## src/rtl/cpu_pkg.sv

```systemverilog
// -----------------------------------------------------------------------------
// cpu_pkg
//   Shared definitions for the pipeline memory-port arbiter.
//
//   Contents:
//     DEF_ADDR_W / DEF_DATA_W : default address and data widths.
//     DEF_STARVE_LIMIT        : default number of consecutive data grants that
//                               may pass a waiting fetch.
//     CNT_W                   : width of the starvation counter (limit <= 15).
//     arb_state_e             : arbiter state encoding.
// -----------------------------------------------------------------------------
package cpu_pkg;

  localparam int unsigned DEF_ADDR_W       = 32;
  localparam int unsigned DEF_DATA_W       = 32;
  localparam int unsigned DEF_STARVE_LIMIT = 4;
  localparam int unsigned CNT_W            = 4;

  typedef enum logic [1:0] {
    IDLE   = 2'd0,  // no transfer in flight; grant decision made here
    BUSY_I = 2'd1,  // instruction fetch owns the memory
    BUSY_D = 2'd2   // load/store owns the memory
  } arb_state_e;

endpackage

```

## src/rtl/arb_starve_counter.sv

```systemverilog
// -----------------------------------------------------------------------------
// arb_starve_counter
//   Counts data grants that were given while a fetch was waiting. Saturates at
//   LIMIT so the arbiter can force the next grant to the fetch port.
//
//   Ports:
//     clk      : clock, rising edge.
//     rst      : synchronous, active-high reset (count -> 0).
//     inc      : one data grant passed a waiting fetch.
//     clr      : a fetch was granted; takes priority over inc.
//     count    : current count, 0..LIMIT.
//     at_limit : count == LIMIT.
// -----------------------------------------------------------------------------
module arb_starve_counter
  import cpu_pkg::*;
#(
  parameter int unsigned LIMIT = DEF_STARVE_LIMIT
) (
  input  logic             clk,
  input  logic             rst,
  input  logic             inc,
  input  logic             clr,
  output logic [CNT_W-1:0] count,
  output logic             at_limit
);

  localparam logic [CNT_W-1:0] LIMIT_C = CNT_W'(LIMIT);

  logic [CNT_W-1:0] count_q, count_d;

  // NOTE: always_comb assigns a default to every output first; a path that
  // leaves a variable unassigned would otherwise infer a latch.
  always_comb begin
    count_d = count_q;
    if (clr) begin
      count_d = '0;
    end else if (inc && (count_q != LIMIT_C)) begin
      count_d = count_q + CNT_W'(1);
    end
  end

  // NOTE: state registers use non-blocking assignments so every flop samples
  // the pre-edge value of every other flop, independent of block ordering.
  always_ff @(posedge clk) begin
    if (rst) begin
      count_q <= '0;
    end else begin
      count_q <= count_d;
    end
  end

  assign count    = count_q;
  assign at_limit = (count_q == LIMIT_C);

endmodule

```

## src/rtl/mem_port_arbiter.sv

```systemverilog
// -----------------------------------------------------------------------------
// mem_port_arbiter
//   Shares one single-port memory between instruction fetch (IF) and the
//   load/store stage (MEM). One transfer at a time; data normally wins, but a
//   fetch is forced once STARVE_LIMIT data grants have passed a waiting fetch.
//
//   Ports:
//     clk, rst            : clock and synchronous active-high reset.
//     if_req, if_addr     : fetch request (held until if_valid) and PC.
//     if_rdata, if_valid  : fetched word and its one-cycle completion pulse.
//     d_read, d_write     : load / store request (held until d_valid);
//                           both high behaves as a store.
//     d_addr, d_wdata     : data address and store data.
//     d_rdata, d_valid    : load data and one-cycle completion pulse.
//     m_req, m_we         : registered memory request / write enable.
//     m_addr, m_wdata     : registered memory address / write data.
//     m_rdata, m_ready    : memory read data and transfer-complete strobe.
//     stall_if            : freeze PC and IF/ID.
//     stall_mem           : freeze the whole pipeline.
// -----------------------------------------------------------------------------
module mem_port_arbiter
  import cpu_pkg::*;
#(
  parameter int unsigned ADDR_W       = DEF_ADDR_W,
  parameter int unsigned DATA_W       = DEF_DATA_W,
  parameter int unsigned STARVE_LIMIT = DEF_STARVE_LIMIT
) (
  input  logic              clk,
  input  logic              rst,
  // instruction fetch port
  input  logic              if_req,
  input  logic [ADDR_W-1:0] if_addr,
  output logic [DATA_W-1:0] if_rdata,
  output logic              if_valid,
  // data port
  input  logic              d_read,
  input  logic              d_write,
  input  logic [ADDR_W-1:0] d_addr,
  input  logic [DATA_W-1:0] d_wdata,
  output logic [DATA_W-1:0] d_rdata,
  output logic              d_valid,
  // memory side
  output logic              m_req,
  output logic              m_we,
  output logic [ADDR_W-1:0] m_addr,
  output logic [DATA_W-1:0] m_wdata,
  input  logic [DATA_W-1:0] m_rdata,
  input  logic              m_ready,
  // pipeline stalls
  output logic              stall_if,
  output logic              stall_mem
);

  localparam logic [CNT_W-1:0] STARVE_LIMIT_C = CNT_W'(STARVE_LIMIT);

  arb_state_e        state_q, state_d;
  logic              m_req_q, m_req_d;
  logic              m_we_q, m_we_d;
  logic [ADDR_W-1:0] m_addr_q, m_addr_d;
  logic [DATA_W-1:0] m_wdata_q, m_wdata_d;
  logic [DATA_W-1:0] if_rdata_q, if_rdata_d;
  logic [DATA_W-1:0] d_rdata_q, d_rdata_d;
  logic              if_valid_q, if_valid_d;
  logic              d_valid_q, d_valid_d;

  logic              d_pend;
  logic              i_pend;
  logic              force_fetch;
  logic              cnt_inc;
  logic              cnt_clr;
  logic [CNT_W-1:0]  starve_count;
  logic              starve_at_limit;

  // A requester whose valid pulse is high this cycle has just been served;
  // its request line may still be up, but it must not be granted again.
  assign d_pend = (d_read | d_write) & ~d_valid_q;
  assign i_pend = if_req & ~if_valid_q;

  assign force_fetch = (starve_count == STARVE_LIMIT_C);

  arb_starve_counter #(
    .LIMIT (STARVE_LIMIT)
  ) u_starve (
    .clk      (clk),
    .rst      (rst),
    .inc      (cnt_inc),
    .clr      (cnt_clr),
    .count    (starve_count),
    .at_limit (starve_at_limit)
  );

  always_comb begin
    state_d    = state_q;
    m_req_d    = m_req_q;
    m_we_d     = m_we_q;
    m_addr_d   = m_addr_q;
    m_wdata_d  = m_wdata_q;
    if_rdata_d = if_rdata_q;
    d_rdata_d  = d_rdata_q;
    if_valid_d = 1'b0;
    d_valid_d  = 1'b0;
    cnt_inc    = 1'b0;
    cnt_clr    = 1'b0;

    unique case (state_q)
      IDLE: begin
        // m_ready is deliberately ignored here: no transfer is in flight.
        if (d_pend && !(i_pend && force_fetch)) begin
          state_d   = BUSY_D;
          m_req_d   = 1'b1;
          m_addr_d  = d_addr;
          m_we_d    = d_write;  // read+write together resolves to a store
          m_wdata_d = d_wdata;
          // Only a grant that actually passes a waiting fetch counts.
          cnt_inc   = if_req & ~starve_at_limit;
        end else if (i_pend) begin
          state_d   = BUSY_I;
          m_req_d   = 1'b1;
          m_addr_d  = if_addr;
          m_we_d    = 1'b0;
          m_wdata_d = d_wdata;
          cnt_clr   = 1'b1;
        end
      end

      BUSY_I: begin
        if (m_ready) begin
          state_d    = IDLE;
          m_req_d    = 1'b0;
          m_we_d     = 1'b0;
          if_valid_d = 1'b1;
          if_rdata_d = m_rdata;
        end
      end

      BUSY_D: begin
        if (m_ready) begin
          state_d   = IDLE;
          m_req_d   = 1'b0;
          m_we_d    = 1'b0;
          d_valid_d = 1'b1;
          if (!m_we_q) begin
            d_rdata_d = m_rdata;  // a store leaves the last load data intact
          end
        end
      end

      default: begin
        state_d = IDLE;
        m_req_d = 1'b0;
        m_we_d  = 1'b0;
      end
    endcase
  end

  always_ff @(posedge clk) begin
    if (rst) begin
      // NOTE: the datapath registers are reset as well as the control flops,
      // so the memory bus and the rdata outputs never present X after reset.
      state_q    <= IDLE;
      m_req_q    <= 1'b0;
      m_we_q     <= 1'b0;
      m_addr_q   <= '0;
      m_wdata_q  <= '0;
      if_rdata_q <= '0;
      d_rdata_q  <= '0;
      if_valid_q <= 1'b0;
      d_valid_q  <= 1'b0;
    end else begin
      state_q    <= state_d;
      m_req_q    <= m_req_d;
      m_we_q     <= m_we_d;
      m_addr_q   <= m_addr_d;
      m_wdata_q  <= m_wdata_d;
      if_rdata_q <= if_rdata_d;
      d_rdata_q  <= d_rdata_d;
      if_valid_q <= if_valid_d;
      d_valid_q  <= d_valid_d;
    end
  end

  assign m_req    = m_req_q;
  assign m_we     = m_we_q;
  assign m_addr   = m_addr_q;
  assign m_wdata  = m_wdata_q;
  assign if_rdata = if_rdata_q;
  assign d_rdata  = d_rdata_q;
  assign if_valid = if_valid_q;
  assign d_valid  = d_valid_q;

  // A pending data access freezes everything, so it also freezes fetch.
  assign stall_mem = d_pend;
  assign stall_if  = i_pend | stall_mem;

endmodule

```

## config.mk

```make
export PLATFORM = ihp-sg13g2
export DESIGN_NAME = mem_port_arbiter
export DESIGN_NICKNAME = d
export VERILOG_FILES = /design/src/rtl/cpu_pkg.sv /design/src/rtl/arb_starve_counter.sv /design/src/rtl/mem_port_arbiter.sv
export SDC_FILE = /design/constraint.sdc
export NUM_CORES = 1
export LEC_CHECK = 0
export BUFFER_PORTS_ARGS = -buffer_cell sg13g2_buf_2
export CAP_MARGIN = 10
export CORE_ASPECT_RATIO = 1.1
export CORE_MARGIN = 20
export CORE_UTILIZATION = 45
export DETAILED_ROUTE_END_ITERATION = 8
export PLACE_DENSITY_LB_ADDON = 0.12
export SKIP_LAST_GASP = 1
export SYNTH_ARGS = -nofsm -noshare
export SYNTH_HDL_FRONTEND = slang
export SYNTH_SLANG_ARGS = --single-unit
```

## constraint.sdc

```tcl
create_clock -name clk -period 1.1 [get_ports clk]
set_input_delay 0.11 -clock clk [delete_from_list [all_inputs] [get_ports clk]]
set_output_delay 0.11 -clock clk [all_outputs]
set_load 0.005 [all_outputs]
```

== Word level (Yosys, flattened, before mapping) ==
Index checks and enable logic that the tools add are counted.

* Register bits: 138
* Bits of input ports: 134
* Output and inout port bits: 134

* Add/subtract/negate cells: 1
* Equality and inequality tests: 6
* Multiplexer cells: 21
* Bitwise gates (word level): 11
* Reduce and logical (&&, ||, !) cells: 14

{| class="wikitable"
|+ Operator list
! operator !! number
|-
| $mux W32 || 4
|-
| $mux W1 || 11
|-
| $reduce_or A2 Y1 || 4
|-
| $mux W2 || 3
|-
| $not A1 Y1 || 6
|-
| $reduce_and A2 Y1 || 3
|-
| $add A4 B1 Y4 const B || 1
|-
| $eq A4 B3 Y1 const B || 1
|-
| $ne A4 B3 Y1 const B || 1
|-
| $pmux W1 S2 || 2
|-
| $pmux W2 S2 || 1
|-
| $and A1 B1 Y1 || 3
|-
| $logic_and A1 B1 Y1 || 3
|-
| $ne A3 B3 Y1 const B || 1
|-
| $reduce_and A3 Y1 || 1
|-
| $eq A2 B1 Y1 const B || 1
|-
| $eq A2 B2 Y1 const B || 1
|-
| $logic_not A2 Y1 || 1
|-
| $ne A2 B1 Y1 const B || 1
|-
| $or A1 B1 Y1 || 2
|-
| $reduce_bool A2 Y1 || 1
|-
| $logic_not A1 Y1 || 1
|}

== Depth between registers and ports, before layout ==
Gate-level depths: netlist of the first run.

* Depth in word-level cells: 8
* Mapped depth: 8
* Mapped depth without buffers: 5

== By module ==
From an unflattened synthesis of the first run, not the netlist that was laid out.

* Cells, all modules: 722
* Area total of the unflattened synthesis: 12887.7 µm²

{| class="wikitable"
|+ By module, submodules not included
! module !! instances !! cells each !! area an instance (µm²) !! seq. area each (µm²)
|-
| mem_port_arbiter || 1 || 704 || 12526.6 || 6564.5
|-
| arb_starve_counter || 1 || 18 || 361.1 || 196.0
|}

== Least setup slack after synthesis of the first run ==
No wires, ideal clock.

* Path type: register to register
* Start point: register state_q[0]
* End point: register m_addr_q[10], in the netlist m_addr[10]
* Data arrival time: 0.887 ns
* Data required time: 0.967 ns
* Slack: 0.080 ns
* Stages on the path, launching flop included: 8
* Buffers on the path: 3
* Cell sequence: dfrbpq_1 buf_16 nor4_2 nand2b_2 buf_8 buf_8 nor2_2 nor4_2

* Cells in the longest elaborated chain, start to end: 2

{| class="wikitable"
|+ RTL lines
! item !! RTL line !! RTL
|-
| start, declared || mem_port_arbiter.sv:56 || <nowiki>arb_state_e state_q, state_d;</nowiki>
|-
| start signal, assigned || mem_port_arbiter.sv:170 || <nowiki>state_q <= state_d;</nowiki>
|-
| $logic_not A2 Y1 || mem_port_arbiter.sv:105 || <nowiki>unique case (state_q)</nowiki>
|-
| $reduce_and A2 Y1 (no source line) || n/a ||
|-
| end signal, assigned || mem_port_arbiter.sv:173 || <nowiki>m_addr_q <= m_addr_d;</nowiki>
|-
| end, declared || mem_port_arbiter.sv:59 || <nowiki>logic [ADDR_W-1:0] m_addr_q, m_addr_d;</nowiki>
|}

Every way passes these cells.
A chain may end at the register's enable or synchronous reset.

== Final worst setup path of the first run ==
* Start point: register if_valid_q, in the netlist if_valid
* End point: register m_addr_q[26], in the netlist m_addr[26]

* Cells in the longest elaborated chain, start to end: 7

{| class="wikitable"
|+ RTL lines
! item !! RTL line !! RTL
|-
| start, declared || mem_port_arbiter.sv:63 || <nowiki>logic if_valid_q, if_valid_d;</nowiki>
|-
| start signal, assigned || mem_port_arbiter.sv:177 || <nowiki>if_valid_q <= if_valid_d;</nowiki>
|-
| $not A1 Y1 (*) || mem_port_arbiter.sv:77 || <nowiki>assign i_pend = if_req & ~if_valid_q;</nowiki>
|-
| $and A1 B1 Y1 (*) || mem_port_arbiter.sv:77 ||
|-
| $logic_and A1 B1 Y1 || mem_port_arbiter.sv:108 || <nowiki>if (d_pend && !(i_pend && force_fetch)) begin</nowiki>
|-
| $logic_not A1 Y1 || mem_port_arbiter.sv:108 ||
|-
| $logic_and A1 B1 Y1 || mem_port_arbiter.sv:108 ||
|-
| $reduce_bool A2 Y1 (no source line) || n/a ||
|-
| $reduce_and A2 Y1 (no source line) || n/a ||
|}

Mark *: on every way between the ends. The rest lies on a longest branch, timed or not.

==> results of run 1 <==
## kinds of logic (layout without fill, tap and decap cells)
group | after synthesis | in the layout | synth area share [%]
xor+xnor | 3 | 3 | 0.374
other cells | 1 | 138 | 0.0623
flops | 138 | 138 | 58.0
buf+inv | 57 | 566 | 5.85
compound gates | 103 | 103 | 8.02
simple gates | 360 | 360 | 27.7
## path summary, 6_finish.rpt
kind                                               from                 endpoint  cells after the start
worst max register to register      if_valid$_SDFF_PP0_  m_addr[26]$_SDFFE_PP0P_                      8
worst max-delay path                if_valid$_SDFF_PP0_  m_addr[26]$_SDFFE_PP0P_                      8
worst min register to register  d_rdata[3]$_SDFFE_PP0P_  d_rdata[3]$_SDFFE_PP0P_                      2
worst min-delay path                        if_addr[16]  m_addr[16]$_SDFFE_PP0P_                      3
## power breakdown
group,internal (W),switching (W),total [W]
Combinational,0.00131,0.00117,0.00248
Sequential,0.00733,0.000160,0.00749
Clock,0.00433,0.00185,0.00618
Total,0.0130,0.00318,0.0161
## state kept, by name (all words and copies together), names as in the netlist
| name | cells |
|---|---|
| d_rdata | 32 |
| m_wdata | 32 |
| state_q | 2 |
| m_we | 1 |
| d_valid | 1 |
| m_addr | 32 |
| if_rdata | 32 |
| u_starve.count | 4 |
| if_valid | 1 |
| m_req | 1 |
## synthesized netlist by cell type, types with 11 or more instances
cell,instances,area share [%]
sg13g2_buf_2,18,1.4
sg13g2_nor3_1,38,3.0
sg13g2_dfrbpq_1,138,58
sg13g2_nand2_1,197,12
sg13g2_buf_1,22,1.4
sg13g2_a21oi_1,100,7.8
sg13g2_nor2_2,32,3.0
sg13g2_nor4_2,22,4.1
sg13g2_nor4_1,12,1.1
sg13g2_nor2_1,41,2.6
sg13g2_buf_8,11,2.2
## routing by layer
layer,up-vias,GRT usage (%),share of wire (%)
Metal2,3205,29.7,57
Metal1,3460,-,-
Metal4,0,0.0112,3.0
Metal3,179,15.2,40
Metal5,-,0,0
## per-stage QoR
step	setup WS (ns)	setup TNS (ns)	instances	util, %	total power [W]
2_1_floorplan	0.0799	0	799	-	0.00842
3_3_place_gp	-0.0711	-1.90	1110	61.9	0.00919
3_5_place_dp	-0.119	-3.19	1110	61.9	0.00922
4_1_cts	-0.0219	-0.100	1287	76.0	0.0157
5_1_grt	-0.168	-3.15	1308	79.9	0.0166
6_report	-0.106	-0.243	1308	79.9	0.0161
## cell type report
type	instances	area (um^2)	share of cell area [%]
multi-input combinational	466	4650	23.4
tie	138	1000	5.03
inverter	2	10.9	0.0547
clock buffer	49	1500	7.56
clock inverter	10	54.4	0.274
sequential	138	6770	34.0
timing repair buffer	505	5910	29.7
## timing repair
item,CTS,global route
setup buffers,9,9
endpoints found under the hold margin,130,12
resized for setup,14,115
endpoints found under the setup margin,88,120
pin swaps,3,40
hold buffers,109,12
## worst max-delay path, cell delays in order (launching register included)
cell and delay, ns:
sg13g2_dfrbpq_1 0.17, sg13g2_nand2b_1 0.11, sg13g2_buf_1 0.09, sg13g2_o21ai_1 0.07, sg13g2_and2_2 0.19, sg13g2_buf_8 0.12
sg13g2_buf_8 0.08, sg13g2_nor2_1 0.04, sg13g2_nor4_1 0.17
==> metrics.cfg, run 1 <==
[outcome]
run_status=finished, violations left
failed_checks=fanout limit, setup timing

[drt]
metal4RoutedLength_mm=1.09
antenna_left=0
wl_metal2_mm=20.5
first_iter_violations=380
routed_via_density=5.23
vias=6844
drt_drc_violations_left=0
routed-wl-metal3_mm=14.4
routed_wire_length_per_instance_um=27.5
first_pass_detailed_route_iteration_total=4
route.final.wire_length_mm=35.9

[sta]
worst_slack_ns=-0.106
grt_setup_unrepaired=true
timing.final.hold_violations=0
hold_ws_ns=0.00592
final.period_utilization_pct=110
drv_slew=0
fmax_mhz=829
slew_headroom_pct=90.6
drv_fanout=1
tightest_slew_ns=0.236
finalClockSkew_ns=0.00778
fin_crit_ns=1.21
setup_violations=14

[die]
rows=43
fp.coreArea_um2=24900
area_enclosed_by_the_die_boundary_um2=40400
die_width_um=193
chipHeight_um=209
num_io_pins=268
initial_standard_cell_utilization_of_the_core_pct=46.8
tap_cells=0

[power]
power_density_nw_per_um2=812
leakage_nw=514
power.ir.vdd_worst_v=0.0156

[placement]
postPlaceCellArea_um2=15400
port_buffers=267
post-dp-hpwl_mm=23.9
place.gp.congestion=0.571

[global_route]
grt_use_total_pct=10.8
pin_count_of_the_biggest_net_entering_global_routing=17
grt_remaining_overflow=0
grt_pass1_vias=6699
grt_first_pass_wirelength_mm=48.8
number_of_antenna_violations_at_the_first_check_in_global_routing=0

[clock_tree]
cts-buffers-inserted=49
clock_tree.buffer_depth=3
tritoncts_clock_tree=built
htree_levels=5
clock_tree.root_cell=sg13g2_buf_8
clock_pin_transition_on_the_worst_setup_and_hold_timing_paths_ns=0.03
clock_latency_of_the_later_clocked_register_in_the_worst_skew_pair_ns=0.37
cts.sinks=138

[final_layout]
share_of_post_route_cells_with_drive_strength_above_1_pct=40.1
final_cell_mix=290 x sg13g2_buf_2, 161 x sg13g2_nand2_1, 138 x sg13g2_tiehi
fillCellCount=917
most_common_cell_after_layout_fill_and_taps_aside=sg13g2_buf_2
layout.cell_area.non_filler_um2=19900
final_nets=1434
area_growth_pct=70.7
num_antenna_cells=0

[yosys]
synthDistinctLibCells=28
syn_inst=662
ys_dominant_reg_cell=sg13g2_dfrbpq_1
yosys_warnings=1
synth.yosys.seq_area_share_pct=58.0
synth_seq_cells=138
syn_area_per_cell_um2=17.6
netlist_area_um2=11700

[worst_setup_path]
rrSetupSlack_ns=-0.11
cp_data_required_time_ns=1.30
setup.worst_path.class=reg -> reg
critical_path_source_type=flip-flop
worstPathArrival_ns=1.40
critical_path.endpoint_type=flip-flop
critical_path.max_fanout=7

[worst_hold_path]
hold_path_class=in -> reg

[job]
max_cap_violations=0

No activity file was read; power rests on OpenSTA's default activity.
==> inputs of run 2 (changes only) <==
==> constraint.sdc (replaced) <==
create_clock -name clk -period 1.4 [get_ports clk]
set_input_delay 0.14 -clock clk [delete_from_list [all_inputs] [get_ports clk]]
set_output_delay 0.14 -clock clk [all_outputs]
set_load 0.05 [all_outputs]
==> run 2 against run 1 <==
  * The flow finishes with violations (fanout limit)
  * Sequential power is 22% lower
  * Combinational power is 21% lower
  * Final cell count down 4.4%
  * Clock power is 22% lower
  * First-iteration DRC count decreased by 18%
  * Global-route usage down 0.59 points
  * Worst setup slack better by 0.21 ns
  * Worst hold slack improved by 0.021 ns
  * Clock-buffer cell count did not move
  * Power down 22%
  * Via count down 8.2%
  * Largest cell class unchanged
==> metrics.cfg, run 2 (same netlist as run 1, synthesis figures left out) <==
[drt]
metal4RoutedLength_um=655  ; -40%
wl_metal2_mm=17.2  ; -16%
drt_drc_violations_left=0  ; unchanged
routed_wire_length_per_instance_um=25.2  ; -8.4%
antenna_left=0  ; unchanged
routed-wl-metal3_mm=13.6  ; -5.6%
route.final.wire_length_mm=31.5  ; -12%
vias=6284  ; -8.2%
first_iter_violations=311  ; -18%
first_pass_detailed_route_iteration_total=4  ; unchanged
routed_via_density=5.02  ; -4.0%

[placement]
post-dp-hpwl_mm=23.5  ; -1.7%
place.gp.congestion=0.570  ; -0.19%
port_buffers=267  ; unchanged

[final_layout]
area_growth_pct=56.9
share_of_post_route_cells_with_drive_strength_above_1_pct=31.3  ; -8.7 points
final_nets=1377  ; -4.0%
most_common_cell_after_layout_fill_and_taps_aside=sg13g2_buf_2
num_antenna_cells=0  ; unchanged
postLayoutCoreUtil_pct=73.5  ; -6.5 points
final_cell_mix=278 x sg13g2_buf_2, 197 x sg13g2_nand2_1, 138 x sg13g2_tiehi

[sta]
final.period_utilization_pct=92.8
setup_violations=0  ; -14
tightest_slew_ns=0.253  ; +0.0164 ns
drv_fanout=1  ; unchanged
finalClockSkew_ns=0.00479  ; -0.00299 ns
grt_setup_unrepaired=false
fin_crit_ns=1.30
timing.final.hold_violations=0  ; unchanged
totalNegativeSetupSlack_ns=0  ; +0.243 ns
drv_slew=0  ; unchanged
slew_headroom_pct=89.9  ; -0.65 points
fmax_mhz=770

[job]
max_cap_violations=0  ; unchanged

[worst_setup_path]
cp_data_required_time_ns=1.64  ; +0.34 ns
rrSetupSlack_ns=0.16  ; +0.27 ns
critical_path.max_fanout=8  ; +1
setup.worst_path.class=in -> reg
critical_path_source_type=input pin
critical_path.endpoint_type=flip-flop
worstPathArrival_ns=1.53  ; +0.13 ns

[die]
area_enclosed_by_the_die_boundary_um2=40400  ; unchanged
die_width_um=193  ; unchanged
initial_standard_cell_utilization_of_the_core_pct=46.8  ; unchanged
chipHeight_um=209  ; unchanged
rows=43  ; unchanged
fp.coreArea_um2=24900  ; unchanged
num_io_pins=268  ; unchanged
tap_cells=0  ; unchanged

[clock_tree]
clock_tree.root_cell=sg13g2_buf_8
clock_latency_of_the_later_clocked_register_in_the_worst_skew_pair_ns=0.37  ; about the same
cts.sinks=138  ; unchanged
tritoncts_clock_tree=built
cts-buffers-inserted=49  ; unchanged
clock_pin_transition_on_the_worst_setup_and_hold_timing_paths_ns=0.03  ; about the same
clock_tree.buffer_depth=3  ; unchanged
htree_levels=5  ; unchanged

[power]
leakage_nw=565  ; +10%
power_density_nw_per_um2=692  ; -15%
power.ir.vdd_worst_v=0.0163  ; +4.2%

[global_route]
grt_remaining_overflow=0  ; unchanged
grt_use_total_pct=10.2  ; -0.59 points
pin_count_of_the_biggest_net_entering_global_routing=17  ; unchanged
number_of_antenna_violations_at_the_first_check_in_global_routing=0  ; unchanged
grt_pass1_vias=6616  ; -1.2%
grt_first_pass_wirelength_mm=46.3  ; -5.2%

[worst_hold_path]
hold_path_class=in -> reg

[outcome]
failed_checks=fanout limit
run_status=finished, violations left

==> run 2: changes by cell type in the layout (fill, tap and decap cells not counted), moves of 6 or more <==
| cell | before | now |
|---|---|---|
| sg13g2_buf_16 | 22 | 16 |
| sg13g2_buf_1 | 57 | 65 |
| sg13g2_dlygate4sd3_1 | 121 | 99 |
| sg13g2_nand2_2 | 37 | 1 |
| sg13g2_nor3_1 | 24 | 38 |
| sg13g2_nand2_1 | 161 | 197 |
| sg13g2_buf_2 | 290 | 278 |
| sg13g2_nor3_2 | 16 | 2 |
| sg13g2_a21oi_2 | 26 | 0 |
| sg13g2_buf_4 | 13 | 0 |
| sg13g2_buf_8 | 51 | 39 |
| sg13g2_a21oi_1 | 74 | 100 |
==> run 2: report_power, final <==
part | total (W) | switching, W | internal [W]
Combinational | 0.00195 | 0.00124 | 0.000710
Clock | 0.00483 | 0.00143 | 0.00340
Sequential | 0.00587 | 0.000113 | 0.00576
==> run 2: path summary, 6_finish.rpt <==
check	start	to	cells past startpoint
hold reg to reg	m_wdata[5]$_SDFFE_PP0P_	m_wdata[5]$_SDFFE_PP0P_	2
setup reg to reg	if_valid$_SDFF_PP0_	m_wdata[29]$_SDFFE_PP0P_	7
hold / removal	if_addr[28]	m_addr[28]$_SDFFE_PP0P_	3
setup / recovery	d_write	m_wdata[29]$_SDFFE_PP0P_	9
==> run 2: critical path: stages <==
cell                  delay (ns)
sg13g2_dlygate4sd3_1        0.36
sg13g2_buf_2                0.09
sg13g2_nor2_2               0.05
sg13g2_o21ai_1              0.18
sg13g2_and2_1               0.21
sg13g2_buf_8                0.12
sg13g2_buf_1                0.17
sg13g2_nand2_1              0.11
sg13g2_a21oi_1              0.09
==> run 2: area by class of cell <==
class,instances,area [um^2]
inverter,2,10.9
fill,1101,6600
clock buffer,49,1500
clock inverter,10,54.4
multi-input combinational,466,4210
timing repair buffer,448,4750
tie,138,1000
sequential,138,6760
==> run 2: what timing repair did <==
action                    CTS  global route
hold buffers               99             0
setup buffers               0             0
hold endpoints to repair  131             0
resized for setup           0             0
==> run 2: through the flow <==
step	power [W]	hold WS, ns	std cells	setup WS [ns]	area (um^2)
6_report	0.0127	0.0269	1251	0.101	18300
5_1_grt	0.0131	0.00321	1251	0.0241	18300
4_1_cts	0.0127	0.00288	1251	0.164	18300
3_5_place_dp	0.00767	0.287	1093	0.171	15100
3_3_place_gp	0.00765	0.284	1092	0.188	15100
2_1_floorplan	0.00712	0.246	799	-0.0226	12700
==> run 2: routing by layer <==
metal	GRT usage [%]	share of wire, %	up-vias
Metal5	0	0	-
Metal4	0.100	2.1	0
Metal1	-	-	3335
Metal3	15.6	43	102
Metal2	26.4	55	2847
==> inputs of run 3 (changes only) <==
--- a/config.mk
+++ b/config.mk
@@ -6,5 +6,4 @@
 export NUM_CORES = 1
 export LEC_CHECK = 0
-export BUFFER_PORTS_ARGS = -buffer_cell sg13g2_buf_2
 export CAP_MARGIN = 10
 export CORE_ASPECT_RATIO = 1.1
@@ -12,4 +11,5 @@
 export CORE_UTILIZATION = 45
 export DETAILED_ROUTE_END_ITERATION = 8
+export DONT_BUFFER_PORTS = 1
 export PLACE_DENSITY_LB_ADDON = 0.12
 export SKIP_LAST_GASP = 1
==> constraint.sdc (replaced) <==
create_clock -name clk -period 1.4 [get_ports clk]
set_input_delay 0 -clock clk [delete_from_list [all_inputs] [get_ports clk]]
set_output_delay 0 -clock clk [all_outputs]
set_load 0.05 [all_outputs]
==> run 3 against run 2 <==
  * The run ends with hold timing, fanout limit unresolved
  * Maximum frequency fell by 1.1%
  * Flip-flop and latch count is the same
  * Sequential power grew 9.5%
  * First-iteration DRC count shrank 24%
  * Critical path depth decreased by 2
==> metrics.cfg, run 3 (same netlist as run 1, synthesis figures left out) <==
[worst_setup_path]
setup.worst_path.class=reg -> reg
worstPathArrival_ns=1.56  ; +0.03 ns
critical_path_source_type=flip-flop
critical_path.max_fanout=5  ; -3
cp_data_required_time_ns=1.65  ; about the same
critical_path.endpoint_type=flip-flop

[clock_tree]
clock_pin_transition_on_the_worst_setup_and_hold_timing_paths_ns=0.03  ; about the same
clock_tree.buffer_depth=3  ; unchanged
clock_tree.root_cell=sg13g2_buf_8
tritoncts_clock_tree=built
clock_latency_of_the_later_clocked_register_in_the_worst_skew_pair_ns=0.37  ; about the same
htree_levels=5  ; unchanged
cts-buffers-inserted=49  ; unchanged
cts.sinks=138  ; unchanged

[placement]
post-dp-hpwl_mm=21.0  ; -11%
place.gp.congestion=0.580  ; +1.8%
dp_cells=804  ; -26%
port_buffers=0  ; -100%

[drt]
vias=5390  ; -14%
drt_drc_violations_left=0  ; unchanged
routed_via_density=5.51  ; +9.7%
route.final.wire_length_mm=28.8  ; -8.4%
first_pass_detailed_route_iteration_total=4  ; unchanged
routed_wire_length_per_instance_um=29.5  ; +17%
antenna_left=0  ; unchanged
first_iter_violations=236  ; -24%

[outcome]
run_status=finished, violations left
failed_checks=hold timing, fanout limit

[sta]
finalClockSkew_ns=0.00756  ; +0.00277 ns
tightest_slew_ns=0.371  ; +0.119 ns
grt_setup_unrepaired=true
hold_ws_ns=-0.304  ; -0.330 ns
drv_slew=0  ; unchanged
setup_violations=0  ; unchanged
fmax_mhz=762  ; -1.1%
timing.final.hold_violations=133  ; +133
fin_crit_ns=1.31  ; +0.0141 ns
slew_headroom_pct=85.2  ; -4.7 points
final.period_utilization_pct=93.8  ; +1.0 points
drv_fanout=1  ; unchanged

[global_route]
grt_remaining_overflow=0  ; unchanged
pin_count_of_the_biggest_net_entering_global_routing=139  ; +122
grt_use_total_pct=9.31  ; -0.92 points
grt_pass1_vias=5491  ; -17%
grt_first_pass_wirelength_mm=41.6  ; -10%
number_of_antenna_violations_at_the_first_check_in_global_routing=0  ; unchanged

[die]
fp.coreArea_um2=24900  ; unchanged
num_io_pins=268  ; unchanged
tap_cells=0  ; unchanged
area_enclosed_by_the_die_boundary_um2=40400  ; unchanged
chipHeight_um=209  ; unchanged
initial_standard_cell_utilization_of_the_core_pct=46.8  ; unchanged
die_width_um=193  ; unchanged
rows=43  ; unchanged

[power]
leakage_nw=689  ; +22%
power_density_nw_per_um2=772  ; +12%
power.ir.vdd_worst_v=0.0160  ; -1.9%

[final_layout]
area_growth_pct=36.6
fillCellCount=1159  ; +5.3%
num_antenna_cells=0  ; unchanged
final_nets=1104  ; -20%
post_layout_nonfiller_instances=978  ; -22%
share_of_post_route_cells_with_drive_strength_above_1_pct=12.8  ; -19 points
postLayoutCoreUtil_pct=64.0  ; -9.5 points
most_common_cell_after_layout_fill_and_taps_aside=sg13g2_nand2_1
final_cell_mix=196 x sg13g2_nand2_1, 138 x sg13g2_tiehi, 137 x sg13g2_dfrbpq_1

[job]
max_cap_violations=0  ; unchanged

[worst_hold_path]
hold_path_class=in -> reg

==> run 3: what timing repair did <==
item | CTS | global route
setup endpoints to repair | 0 | 4
gates resized for setup | 0 | 2
hold endpoints to repair | 138 | 133
hold buffers | 107 | 7
setup buffers | 0 | 1
==> run 3: path summary, 6_finish.rpt <==
check,from,end,slack (ns),cells past startpoint
hold / removal,rst,m_wdata[1]$_SDFFE_PP0P_,-0.30,1
setup / recovery,u_starve.count[1]$_SDFFE_PP0P_,state_q[0]$_SDFFE_PP0P_,0.09,7
hold reg to reg,m_we$_SDFFE_PP0P_,m_we$_SDFFE_PP0P_,0.36,2
setup reg to reg,u_starve.count[1]$_SDFFE_PP0P_,state_q[0]$_SDFFE_PP0P_,0.09,7
==> run 3: cell type report <==
cell class	count	area [um^2]	area share [%]
inverters	2	10.9	0.0684
repair buffers	175	2380	14.9
clock buffers	49	1500	9.45
tie cells	138	1000	6.29
multi-input cells	466	4210	26.4
flip-flops and latches	138	6760	42.5
clock inverters	10	54.4	0.342
==> run 3: where the power goes <==
part	switching [W]	total [W]	internal, W
clock	0.00144	0.00484	0.00340
combinational	0.000561	0.00102	0.000463
sequential	0.000669	0.00643	0.00576
total	0.00267	0.0123	0.00963
==> run 3: per-stage QoR <==
step	hold slack [ns]	setup WS (ns)	setup TNS (ns)	power [W]	cell area, um^2
6_report	-0.304	0.0874	0	0.0123	15900
5_1_grt	-0.243	-0.0244	-0.0244	0.0127	15900
4_1_cts	-0.285	0.0161	0	0.0123	15800
3_5_place_dp	0.108	0.145	0	0.00726	12500
3_3_place_gp	0.106	0.197	0	0.00723	12500
2_1_floorplan	0.106	-0.0226	-0.448	0.00712	12700
==> run 3: critical path: stages, from the launching register on <==
cell and delay, ns:
sg13g2_dfrbpq_1 0.21, sg13g2_nand2b_1 0.11, sg13g2_nor4_2 0.12, sg13g2_nor2b_1 0.10
sg13g2_buf_2 0.11, sg13g2_o21ai_1 0.08, sg13g2_nor2b_1 0.10, sg13g2_dlygate4sd3_1 0.36
==> run 3: metal layers <==
metal	routed length [um]	track usage [%]
Metal3	12700	14.4
Metal4	819	0.234
Metal2	15300	23.7
Metal5	0	0
